`src/rtl/johnson_updown_counter.sv`:
```
// johnson_updown_counter: bidirectional Johnson ring with load, enable, wrap pulse and illegal-code recovery
module johnson_updown_counter #(
    parameter int WIDTH = 4,
    parameter int IDXW = $clog2(2 * WIDTH)
) (
    input  logic             clk,
    input  logic             reset,
    input  logic             en,
    input  logic             dir,
    input  logic             load,
    input  logic [WIDTH-1:0] load_val,
    output logic [WIDTH-1:0] signal,
    output logic [IDXW-1:0]  index,
    output logic             wrap,
    output logic             err
);
    localparam logic [IDXW-1:0] LAST = IDXW'(2 * WIDTH - 1);
    // A legal Johnson code has at most one boundary between adjacent differing bits
    function automatic logic legal(input logic [WIDTH-1:0] v);
        return $countones(v[WIDTH-1:1] ^ v[WIDTH-2:0]) <= 1;
    endfunction
    function automatic logic [IDXW-1:0] pos(input logic [WIDTH-1:0] v);
        return v[WIDTH-1] ? IDXW'(2 * WIDTH - $countones(v)) : IDXW'($countones(v));
    endfunction
    logic [WIDTH-1:0] sig_n;
    logic             wrap_n;
    logic             err_n;
    always_comb begin
        sig_n  = signal;
        wrap_n = 1'b0;
        err_n  = 1'b0;
        if (load) begin
            sig_n = legal(load_val) ? load_val : '0;
            err_n = !legal(load_val);
        end else if (!legal(signal)) begin
            sig_n = '0;
            err_n = 1'b1;
        end else if (en) begin
            sig_n  = dir ? {signal[WIDTH-2:0], ~signal[WIDTH-1]} : {~signal[0], signal[WIDTH-1:1]};
            wrap_n = dir ? index == LAST : index == '0;
        end
    end
    // Index is derived from the next code so it is registered in step with signal
    always_ff @(posedge clk or negedge reset) begin
        if (!reset) begin
            signal <= '0;
            index  <= '0;
            wrap   <= 1'b0;
            err    <= 1'b0;
        end else begin
            signal <= sig_n;
            index  <= pos(sig_n);
            wrap   <= wrap_n;
            err    <= err_n;
        end
    end
endmodule

```
`config.mk`:
```
export PLATFORM = ihp-sg13g2
export DESIGN_NAME = johnson_updown_counter
export DESIGN_NICKNAME = d
export VERILOG_FILES = /design/src/rtl/johnson_updown_counter.sv
export SDC_FILE = /design/constraint.sdc
export NUM_CORES = 1
export LEC_CHECK = 0
export CAP_MARGIN = 15
export CORE_AREA = 24 24 87 90
export DETAILED_ROUTE_END_ITERATION = 7
export DIE_AREA = 0 0 111 114
export DONT_BUFFER_PORTS = 1
export GPL_ROUTABILITY_DRIVEN = 0
export GPL_TIMING_DRIVEN = 0
export PLACE_DENSITY = 0.36
export SETUP_SLACK_MARGIN = 0.4
export SLEW_MARGIN = 10
export SYNTH_ARGS = -nofsm -noshare
export SYNTH_HDL_FRONTEND = slang
export SYNTH_SLANG_ARGS = --single-unit
export TNS_END_PERCENT = 50
```
`constraint.sdc`:
```
create_clock -name clk -period 1.1 [get_ports clk]
set_input_delay 0.11 -clock clk [delete_from_list [all_inputs] [get_ports clk]]
set_output_delay 0.11 -clock clk [all_outputs]
set_load 0.05 [all_outputs]
```
`ihp-sg13g2_excerpts/config.mk`:
```
# From ihp-sg13g2/config.mk (excerpt)
# A value set with ?= is a default, which the design's own settings replace.
export DONT_USE_CELLS += \
sg13g2_lgcp_1 \
sg13g2_sighold \
sg13g2_slgcp_1 \
sg13g2_dfrbp_2
export MIN_ROUTING_LAYER    ?= Metal2
export MAX_ROUTING_LAYER    ?= Metal5
```
`ihp-sg13g2_excerpts/tech.lef`:
```
# From ihp-sg13g2/lef/sg13g2_tech.lef (excerpt)
LAYER Metal1
  TYPE ROUTING ;
  DIRECTION HORIZONTAL ;
  PITCH 0.42 ;
  WIDTH 0.16 ;
END Metal1
LAYER Metal2
  TYPE ROUTING ;
  DIRECTION VERTICAL ;
  PITCH 0.48 ;
  WIDTH 0.20 ;
END Metal2
LAYER Metal3
  TYPE ROUTING ;
  DIRECTION HORIZONTAL ;
  PITCH 0.42 ;
  WIDTH 0.20 ;
END Metal3
LAYER Metal4
  TYPE ROUTING ;
  DIRECTION VERTICAL ;
  PITCH 0.48 ;
  WIDTH 0.20 ;
END Metal4
LAYER Metal5
  TYPE ROUTING ;
  DIRECTION HORIZONTAL ;
  PITCH 0.42 ;
  WIDTH 0.20 ;
END Metal5
# From ihp-sg13g2/lef/sg13g2_stdcell.lef (excerpt)
SITE CoreSite
  CLASS CORE ;
  SIZE 0.48 BY 3.78 ;
END CoreSite
```
`ihp-sg13g2_excerpts/setRC.tcl`:
```
# From ihp-sg13g2/setRC.tcl (excerpt)
# kohm/um and pF/um, for estimates until the routed wires are extracted.
set_layer_rc -layer Metal2 -resistance 2.53519E-03 -capacitance 1.69121E-04
set_layer_rc -layer Metal3 -resistance 1.54329E-03 -capacitance 1.82832E-04
set_layer_rc -layer Metal4 -resistance 6.31424E-04 -capacitance 1.66454E-04
set_layer_rc -layer Metal5 -resistance 6.84051E-04 -capacitance 8.57431E-05
set_wire_rc -signal -resistance 2.07259E-03 -capacitance 1.73072E-04
set_wire_rc -clock -resistance 2.48603E-03 -capacitance 1.44812E-04
```
`ihp-sg13g2_excerpts/cells.lib`:
```
/* An excerpt, not the whole library; the values are those that the flow read. It holds, for a
   selection of cell families, the type with the most instances after synthesis of run 1. It also
   covers part of the worst setup path after layout of run 1. Delay tables are given for some arcs
   of that path. Where several tables fit an arc's edges, the slowest sets its delay; tables that
   set no delay on this path are left out. Other cells, attributes and tables are omitted. */
/* ihp-sg13g2/lib/sg13g2_stdcell_typ_1p20V_25C.lib */
library (sg13g2_stdcell_typ_1p20V_25C) {
  delay_model : table_lookup;
  capacitive_load_unit (1,pf);
  leakage_power_unit : "1pW";
  time_unit : "1ns";
  voltage_unit : "1V";
  nom_temperature : 25;
  nom_voltage : 1.2;
  operating_conditions (sg13g2_stdcell_typ_1p20V_25C) {
    process : 1;
    temperature : 25;
    voltage : 1.2;
  }
  lu_table_template (TIMING_DELAY_7x7ds1) {
    variable_1 : input_net_transition;
    variable_2 : total_output_net_capacitance;
  }
  cell (sg13g2_a21oi_1) {
    area : 9.072;
    cell_leakage_power : 114.477;
    pin (Y) {
      direction : "output";
      function : "!((A1*A2)+B1)";
      max_capacitance : 0.3;
    }
    pin (A1) {
      direction : "input";
      capacitance : 0.00301392;
      rise_capacitance : 0.00298592;
      fall_capacitance : 0.00304192;
    }
    pin (A2) {
      direction : "input";
      capacitance : 0.00304949;
      rise_capacitance : 0.00309582;
      fall_capacitance : 0.00300316;
    }
    pin (B1) {
      direction : "input";
      capacitance : 0.00287829;
      rise_capacitance : 0.0029488;
      fall_capacitance : 0.00280779;
    }
  }
  cell (sg13g2_a22oi_1) {
    area : 10.8486;
    pin (Y) {
      direction : "output";
      function : "!((A1*A2)+(B1*B2))";
      max_capacitance : 0.3;
      timing () {
        related_pin : "A1";
        timing_sense : negative_unate;
        timing_type : combinational;
        when : "(A2 * B1)";
        cell_fall (TIMING_DELAY_7x7ds1) {
          index_1 ("0.0186, 0.0966, 0.174, 0.3294, 0.6408, 1.263, 2.5074");
          index_2 ("0.001, 0.0234, 0.039, 0.0648, 0.108, 0.18, 0.3");
          values ( \
            "0.0444888, 0.13967, 0.203851, 0.309468, 0.486088, 0.779738, 1.26916", \
            "0.0760862, 0.181709, 0.246306, 0.351995, 0.528418, 0.822452, 1.31172", \
            "0.0964667, 0.219119, 0.286968, 0.394017, 0.570446, 0.864198, 1.35382", \
            "0.125164, 0.278817, 0.357611, 0.473245, 0.653671, 0.947439, 1.43627", \
            "0.165257, 0.368365, 0.467166, 0.605635, 0.80794, 1.11461, 1.60538", \
            "0.218782, 0.495993, 0.626001, 0.805434, 1.05386, 1.40935, 1.93562", \
            "0.289321, 0.667657, 0.847273, 1.08691, 1.41549, 1.86299, 2.49097" \
          );
        }
      }
    }
    pin (A1) {
      direction : "input";
      capacitance : 0.00310361;
      rise_capacitance : 0.00308057;
      fall_capacitance : 0.00312665;
    }
    pin (A2) {
      direction : "input";
      capacitance : 0.00309569;
      rise_capacitance : 0.00314706;
      fall_capacitance : 0.00304433;
    }
    pin (B1) {
      direction : "input";
      capacitance : 0.00303787;
      rise_capacitance : 0.00317505;
      fall_capacitance : 0.0029007;
    }
    pin (B2) {
      direction : "input";
      capacitance : 0.00301539;
      rise_capacitance : 0.00307879;
      fall_capacitance : 0.002952;
    }
  }
  cell (sg13g2_dfrbpq_1) {
    area : 48.9888;
    cell_leakage_power : 510.516;
    pin (Q) {
      direction : "output";
      function : "IQ";
      max_capacitance : 0.3;
    }
    pin (CLK) {
      direction : "input";
      capacitance : 0.00276968;
      rise_capacitance : 0.00296935;
      fall_capacitance : 0.00253673;
    }
    pin (D) {
      direction : "input";
      capacitance : 0.00141962;
      rise_capacitance : 0.00140953;
      fall_capacitance : 0.00142972;
    }
    pin (RESET_B) {
      direction : "input";
      capacitance : 0.00508666;
      rise_capacitance : 0.00509659;
      fall_capacitance : 0.00507838;
    }
    ff (IQ,IQN) {
      clear : "RESET_B'";
      clocked_on : "CLK";
      next_state : "D";
    }
  }
  cell (sg13g2_mux2_1) {
    area : 18.144;
    cell_leakage_power : 246.339;
    pin (X) {
      direction : "output";
      function : "(!S*A0)+(S*A1)";
      max_capacitance : 0.3;
    }
    pin (A0) {
      direction : "input";
      capacitance : 0.00278055;
      rise_capacitance : 0.00282301;
      fall_capacitance : 0.00273808;
    }
    pin (A1) {
      direction : "input";
      capacitance : 0.00288461;
      rise_capacitance : 0.0029269;
      fall_capacitance : 0.00284232;
    }
    pin (S) {
      direction : "input";
      capacitance : 0.00505031;
      rise_capacitance : 0.00509659;
      fall_capacitance : 0.00500403;
    }
  }
  cell (sg13g2_nor2b_1) {
    area : 9.072;
    cell_leakage_power : 130.258;
    pin (Y) {
      direction : "output";
      function : "!(A+!B_N)";
      max_capacitance : 0.3;
    }
    pin (A) {
      direction : "input";
      capacitance : 0.00292348;
      rise_capacitance : 0.00299738;
      fall_capacitance : 0.00284958;
    }
    pin (B_N) {
      direction : "input";
      capacitance : 0.00226593;
      rise_capacitance : 0.00229613;
      fall_capacitance : 0.00223574;
    }
  }
  cell (sg13g2_or4_1) {
    area : 14.5152;
    pin (X) {
      direction : "output";
      function : "(A+B+C+D)";
      max_capacitance : 0.3;
      timing () {
        related_pin : "C";
        timing_sense : positive_unate;
        timing_type : combinational;
        cell_fall (TIMING_DELAY_7x7ds1) {
          index_1 ("0.0186, 0.0966, 0.174, 0.3294, 0.6408, 1.263, 2.5074");
          index_2 ("0.001, 0.0234, 0.039, 0.0648, 0.108, 0.18, 0.3");
          values ( \
            "0.166238, 0.252877, 0.294672, 0.356589, 0.454799, 0.615515, 0.882243", \
            "0.191865, 0.279143, 0.320768, 0.382448, 0.481033, 0.642073, 0.908289", \
            "0.213231, 0.301363, 0.343039, 0.405562, 0.50387, 0.664672, 0.931329", \
            "0.247228, 0.338341, 0.380683, 0.443769, 0.542969, 0.704174, 0.971078", \
            "0.297217, 0.393971, 0.437515, 0.501449, 0.600507, 0.762731, 1.03029", \
            "0.365647, 0.474943, 0.520786, 0.586176, 0.686071, 0.84759, 1.11574", \
            "0.463388, 0.592386, 0.643482, 0.712625, 0.816076, 0.978397, 1.24595" \
          );
        }
      }
    }
    pin (A) {
      direction : "input";
      capacitance : 0.00258785;
      rise_capacitance : 0.00260102;
      fall_capacitance : 0.00257468;
    }
    pin (B) {
      direction : "input";
      capacitance : 0.00249715;
      rise_capacitance : 0.00253225;
      fall_capacitance : 0.00246206;
    }
    pin (C) {
      direction : "input";
      capacitance : 0.00246439;
      rise_capacitance : 0.00251537;
      fall_capacitance : 0.00241342;
    }
    pin (D) {
      direction : "input";
      capacitance : 0.00238229;
      rise_capacitance : 0.00248657;
      fall_capacitance : 0.00227801;
    }
  }
}
```
# Cells and area after synthesis of run 1, for the excerpt's cell types
[synth_cells_by_type]
columns = ["cell", "count", "total_area_um2"]
rows = [
  ["dfrbpq_1", 8, 391.9],
  ["a21oi_1", 8, 72.6],
  ["nor2b_1", 4, 36.3],
  ["mux2_1", 3, 54.4],
  ["a22oi_1", 2, 21.7],
  ["or4_1", 1, 14.5],
  ["other types (20)", 32, 297.6],
  ["all cells", 58, 889.0],
]

# Cell delays on the worst setup path of the routed design of run 1
# Loads are pin plus wire capacitance. Wire resistance can move a delay away from a plain table lookup.
[layout_launch]
kind = "register to register"
launch_clk_at_ns = 0.1418
[layout_path_arcs]
columns = ["cell", "pins", "edges", "wire_delay_in_ns", "in_slew_ns", "load_cap_pF", "arc_delay_ns"]
rows = [
  ["dfrbpq_2", "CLK -> Q", "rise -> fall", 0.0000, 0.0417, 0.0822, 0.2783],
  ["nor2b_1", "B_N -> Y", "fall -> fall", 0.0014, 0.1332, 0.0032, 0.1074],
  ["or4_1", "C -> X", "fall -> fall", 0.0000, 0.0440, 0.0165, 0.2345],
  ["a221oi_1", "A2 -> Y", "fall -> rise", 0.0002, 0.0868, 0.0083, 0.2106],
  ["a21oi_2", "B1 -> Y", "rise -> fall", 0.0001, 0.1676, 0.0102, 0.0695],
  ["inv_2", "A -> Y", "fall -> rise", 0.0001, 0.0598, 0.0121, 0.0457],
  ["a22oi_1", "A1 -> Y", "rise -> fall", 0.0000, 0.0378, 0.0038, 0.0645],
  ["o21ai_1", "B1 -> Y", "fall -> rise", 0.0000, 0.0541, 0.0031, 0.0452],
]
[layout_capture]
arrival_ns = 1.1997
required_time_ns = 1.1156
setup_slack_ns = -0.0840

==> run summary, run 1 <==
Num CTS Buffers -> 3
Yosys top cell area share -> 44.1%
top cells by area, synth -> dfrbpq_1 (44%), a21oi_1 (8.2%), mux2_1 (6.1%), nor2b_1 (4.1%), nor2_1 (3.3%)
fin. max-slew vios -> 0
vias in the first global route -> 431
# hold bufs at CTS -> 0
first-pass GRT wire length -> 3130 microns
DR WL Metal4 -> 2 microns
dpl cell area -> 904 sq um
register area -> 399 sq um
post-route antenna net violation count -> 0
ys flop type -> dfrbpq_1
VDD IR max -> 0.945 mV
n_diodes -> 0
Slew headroom -> 89.6%
net count after synthesis -> 67
setup TNS -> -0.126 ns
Metal2 Routed Length -> 1210 microns
crit path time final -> 1.18 ns
status -> finished with violations
Data arrival, critical path -> 1.20 ns
clk_skew -> 0.00496 ns
worst-margin pin slew -> 0.260 ns
Post-DP HPWL -> 1670 microns
Synth area leader -> dfrbpq_1
FILL cells -> 269
max-fanout violation count -> 0
Buffers on Ports -> 0
Total Routing Usage GR -> 2.32%
WP data required -> 1.12 ns
DRT Pass-1 Iters -> 3
fin nets -> 77
grt ovf -> 0
top-level I/O count -> 18
cells after synthesis -> 58
initial antenna violation count -> 0
area of the multi-input gates -> 470 sq um
via count -> 398
largest net degree at the start of global routing -> 10
Crit. End Element -> flip-flop
Final Setup Violations -> 2
Tapcells -> 0
Hold WS -> 0.0556 ns
Yosys warning total -> 1
Mean Syn Cell Area -> 15.3 sq um
WL/cell -> 30.3 microns
1st-iter DRT viols -> 34
HP Class -> in -> async
final worst setup slack -> -0.0840 ns
Hold Fails Final Rpt -> 0
Num Clock Sinks -> 8
share of cells above drive strength 1 -> 28.4%
sequential-to-total area share from yosys stat -> 44.1%
Metal3 WL -> 811 microns
Row Count -> 16
synthesized area -> 889 sq um
failing checks -> negative setup slack
Via density -> 5.94
Die Area -> 0.0127 sq mm
Yosys reg bits -> 8
Clock Pin Slew Worst Setup and Hold Paths -> 0.05 ns
Leak -> 179 nW
CTS tree -> done
clock latency on the worst-skew pair -> 0.15 ns
CP max FO -> 8
Longest Clk Path Bufs -> 2
Crit Path Category -> reg -> reg
synth cell count leaders -> a21oi_1 (8), dfrbpq_1 (8), nor2_1 (4), nor2b_1 (4)
Max Fclk -> 845 MHz
Die X -> 111 microns
area grow syn2layout -> 11.4%
core area -> 0.00380 sq mm
CTS H-tree depth -> 1
final instance area -> 991 sq um
RSZ-0062 raised after global routing -> true
DR DRC count -> 0
initial core utilization -> 23.4%
final core occ -> 26.0%
Period Utilization, post-route -> 108%
Startpoint Class -> flip-flop
Max Cap Viol -> 0
Die H -> 114 microns
Clock Root Buffer -> buf_2
WL final -> 2030 microns
PD cells -> 907 mW/mm^2
post-synth cell types -> 26
final total power -> 0.898 mW
## state kept, by name, indices dropped and copies added, names as in the netlist
| register | count |
|---|---|
| index | 3 |
| wrap | 1 |
| signal | 3 |
| err | 1 |
## through the flow
stage          worst slack [ns]  instances
6_report                -0.0840         67
2_1_floorplan            0.0124         58
3_3_place_gp             -0.209         58
4_1_cts                  -0.107         67
5_1_grt                  -0.201         67
3_5_place_dp             -0.159         59
## kinds of logic after synthesis
family,synth area share (%)
AO/OA/AOI/OAI,18.4
XOR/XNOR,1.63
buffers and inverters,5.31
flip-flops,44.1
multiplexers,6.12
AND/OR/NAND/NOR,24.5
## repair_timing
item / CTS / global route
setup endpoints to repair: 9 / 9
setup buffers: 4 / 0
gates resized for setup: 0 / 5
endpoints found under the hold margin: 0 / 0
pin swaps: 4 / 2
gates cloned: 0 / 0
## cell usage in the layout, fill, tap and decap left out, types with 4 or more instances in the layout
cell type  n
a21oi_2    4
buf_2      6
a21oi_1    5
buf_1      5
dfrbpq_1   4
nor2b_1    4
nor2_1     4
dfrbpq_2   4
## routing by layer
metal / track usage (%) / share of wire (%) / up-vias
Metal5: 0 / 0 / -
Metal4: 0 / 0.099 / 0
Metal3: 2.96 / 40 / 3
Metal2: 6.86 / 60 / 169
Metal1: - / - / 226
## critical path: stages (launching register included)
cell      delay [ns]
dfrbpq_2        0.28
nor2b_1         0.11
or4_1           0.23
a221oi_1        0.21
a21oi_2         0.07
inv_2           0.05
a22oi_1         0.06
o21ai_1         0.05
## path summary, 6_finish.rpt
path	depth (start not counted)	end	slack [ns]	start
worst max-delay path	7	index[0]	-0.08	signal[1]
worst min-delay path	0	wrap	0.06	reset
worst max register to register	7	index[0]	-0.08	signal[1]
worst min register to register	4	index[2]	0.56	index[2]
max in group asynchronous	0	signal[1]	1.02	reset
min in group clk	2	wrap	0.06	en
## area by class of cell
class,count,area share [%]
multi-input combinational,43,47.4
sequential,8,40.3
timing repair buffer,5,4.03
clock buffer,4,3.48
inverter,5,3.11
buffer,2,1.65
## report_power, final
part,switching [mW],internal [mW],total (mW)
clock network,0.0557,0.0639,0.120
logic,0.0819,0.0737,0.156
registers,0.147,0.476,0.623
No activity file was read; power rests on OpenSTA's default activity.
==> run 2, diff against run 1 <==
Settings changed: PLACE_DENSITY 0.36 to 0.38, RECOVER_POWER set to 25.
==> run 2 against run 1 <==
The flow still finishes with violations (negative setup slack). Register-to-register slack barely moved. Maximum frequency barely moved. Die area did not move. Critical path type unchanged. Largest cell class unchanged. Largest power group unchanged.
==> run summary, run 2 (synthesis gave the netlist of run 1 again) <==
Hold WS -> 0.0548 ns (was 0.0556 ns)
placed instance count -> 59 (unchanged)
WL final -> 2000 microns (was 2030 microns)
register area -> 399 sq um (unchanged)
Startpoint Class -> flip-flop (unchanged)
worst-margin pin slew -> 0.261 ns (was 0.260 ns)
Die X -> 111 microns (unchanged)
1st-iter DRT viols -> 42 (was 34)
fin nets -> 77 (unchanged)
CP startpoint -> signal[1] (unchanged)
WP data required -> 1.12 ns (about the same)
final core occ -> 26.0% (about the same)
Metal2 Usage GRT -> 7.40% (was 6.86%)
Max Cap Viol -> 0 (unchanged)
Metal4 Resource Use GR -> 0% (unchanged)
Die Area -> 0.0127 sq mm (unchanged)
worst slack, placed -> -0.165 ns (was -0.159 ns)
P_sw -> 0.284 mW (about the same)
DRT Pass-1 Iters -> 4 (was 3)
Row Count -> 16 (unchanged)
vias in the first global route -> 413 (was 431)
post-route antenna net violation count -> 0 (unchanged)
Post-DP HPWL -> 1640 microns (was 1670 microns)
Longest Clk Path Bufs -> 2 (unchanged)
clock latency on the worst-skew pair -> 0.15 ns (about the same)
Crit. End Element -> flip-flop (unchanged)
first-pass GRT wire length -> 3120 microns (was 3130 microns)
via count -> 411 (was 398)
setup TNS -> -0.143 ns (was -0.126 ns)
clock network power share -> 13.4% (was 13.3%)
sw frac -> 31.7% (about the same)
Total Routing Usage GR -> 2.36% (was 2.32%)
Clock Root Buffer -> buf_2 (unchanged)
core area -> 0.00380 sq mm (unchanged)
CTS tree -> done (unchanged)
HP Class -> in -> async (unchanged)
Clock Pin Slew Worst Setup and Hold Paths -> 0.05 ns (about the same)
crit path time final -> 1.18 ns (about the same)
Top Registers -> index x3, signal x3 (unchanged)
CTS H-tree depth -> 1 (unchanged)
Period Utilization, post-route -> 108% (about the same)
busiest grt layer -> Metal2 (unchanged)
R2R Path Start -> signal[1] (unchanged)
# hold bufs at CTS -> 0 (unchanged)
initial core utilization -> 23.4% (unchanged)
area grow syn2layout -> 11.0% (was 11.4%)
Crit Path Category -> reg -> reg (unchanged)
Buffers on Ports -> 0 (unchanged)
RSZ-0062 raised after global routing -> true (unchanged)
worst r2r path cells -> 7 (unchanged)
n_diodes -> 0 (unchanged)
Num CTS Buffers -> 3 (unchanged)
status -> finished with violations (unchanged)
Slew headroom -> 89.6% (about the same)
Tapcells -> 0 (unchanged)
Hold Fails Final Rpt -> 0 (unchanged)
Via density -> 6.13 (was 5.94)
reg-to-reg slack, setup -> -0.08 ns (about the same)
r2r endpoint -> index[0] (unchanged)
CP max FO -> 8 (unchanged)
Die H -> 114 microns (unchanged)
clk_skew -> 0.00287 ns (was 0.00496 ns)
most common cell after layout, fill and taps aside -> buf_2 (unchanged)
PD cells -> 909 mW/mm^2 (was 907 mW/mm^2)
Leak -> 177 nW (was 179 nW)
top-level I/O count -> 18 (unchanged)
GR Util Metal3 -> 2.70% (was 2.96%)
Num Clock Sinks -> 8 (unchanged)
fin. max-slew vios -> 0 (unchanged)
most frequent cells in the layout -> buf_2 (6), a21oi_1 (5), buf_1 (5) (unchanged)
Logic pwr share -> 17.2% (was 17.3%)
max-fanout violation count -> 0 (unchanged)
Data arrival, critical path -> 1.21 ns (was 1.20 ns)
fin cells -> 67 (unchanged)
VDD IR max -> 2.69 mV (was 0.945 mV)
FILL cells -> 273 (was 269)
grt ovf -> 0 (unchanged)
Final Setup Violations -> 2 (unchanged)
Max Fclk -> 844 MHz (was 845 MHz)
internal power -> 0.613 mW (was 0.614 mW)
initial antenna violation count -> 0 (unchanged)
area of the multi-input gates -> 466 sq um (was 470 sq um)
final worst setup slack -> -0.0841 ns (was -0.0840 ns)
sequential share of power -> 69.5% (was 69.3%)
share of cells above drive strength 1 -> 26.9% (was 28.4%)
DR DRC count -> 0 (unchanged)
largest net degree at the start of global routing -> 10 (unchanged)
failing checks -> negative setup slack (unchanged)
WL/cell -> 29.8 microns (was 30.3 microns)
[run 2: cell count changes in the layout (fill, tap and decap cells not counted)]
cell     change
nand2_2      -1
nand2_1      +1
[run 2: metal layers]
layer / vias up / wire length (microns)
Metal3: 2 / 720
Metal4: 0 / 2
Metal1: 228 / -
Metal2: 181 / 1270
Metal5: - / 0
[run 2: what timing repair did]
item / in CTS / in global routing
setup buffers: 3 / 1
gates resized for setup: 2 / 1
endpoints found under the setup margin: 9 / 9
pin swaps: 3 / 2
[run 2: how the worst max path moves through the flow]
stage | end | slack [ns] | depth (start not counted)
4_1_cts | index[0] | -0.10 | 7
3_5_place_dp | index[0] | -0.17 | 7
3_3_place_gp | index[0] | -0.20 | 7
2_1_floorplan | index[0] | 0.01 | 7
6_report | index[0] | -0.08 | 7
5_1_grt | index[0] | -0.22 | 7
[run 2: area by class of cell]
type	instances	area share [%]
Multi-Input combinational cell	43	47.2
Buffer	2	1.65
Sequential cell	8	40.4
Inverter	5	3.12
Clock buffer	4	3.49
Timing Repair Buffer	5	4.04
[run 2: metrics by stage]
| step | power (mW) | cell area, sq um |
|---|---|---|
| 6_report | 0.897 | 987 |
| 4_1_cts | 0.903 | 974 |
| 2_1_floorplan | 0.724 | 896 |
| 5_1_grt | 0.947 | 987 |
| 3_3_place_gp | 0.772 | 896 |
| 3_5_place_dp | 0.772 | 904 |
[run 2: worst max-delay path, cell delays in order (launching register included)]
cell and delay [ns]:
dfrbpq_2 0.28, nor2b_1 0.11, or4_1 0.24, a221oi_1 0.20
a21oi_2 0.07, inv_2 0.05, a22oi_1 0.07, o21ai_1 0.05
[run 2: power by group through the flow]
| stage | registers [mW] | logic (mW) | clock network (mW) |
|---|---|---|---|
| 2_1_floorplan | 0.606 | 0.118 | 0 |
| 3_3_place_gp | 0.631 | 0.141 | 0 |
| 3_5_place_dp | 0.632 | 0.140 | 0 |
| 4_1_cts | 0.626 | 0.152 | 0.124 |
| 5_1_grt | 0.632 | 0.176 | 0.139 |
| 6_report | 0.623 | 0.154 | 0.120 |
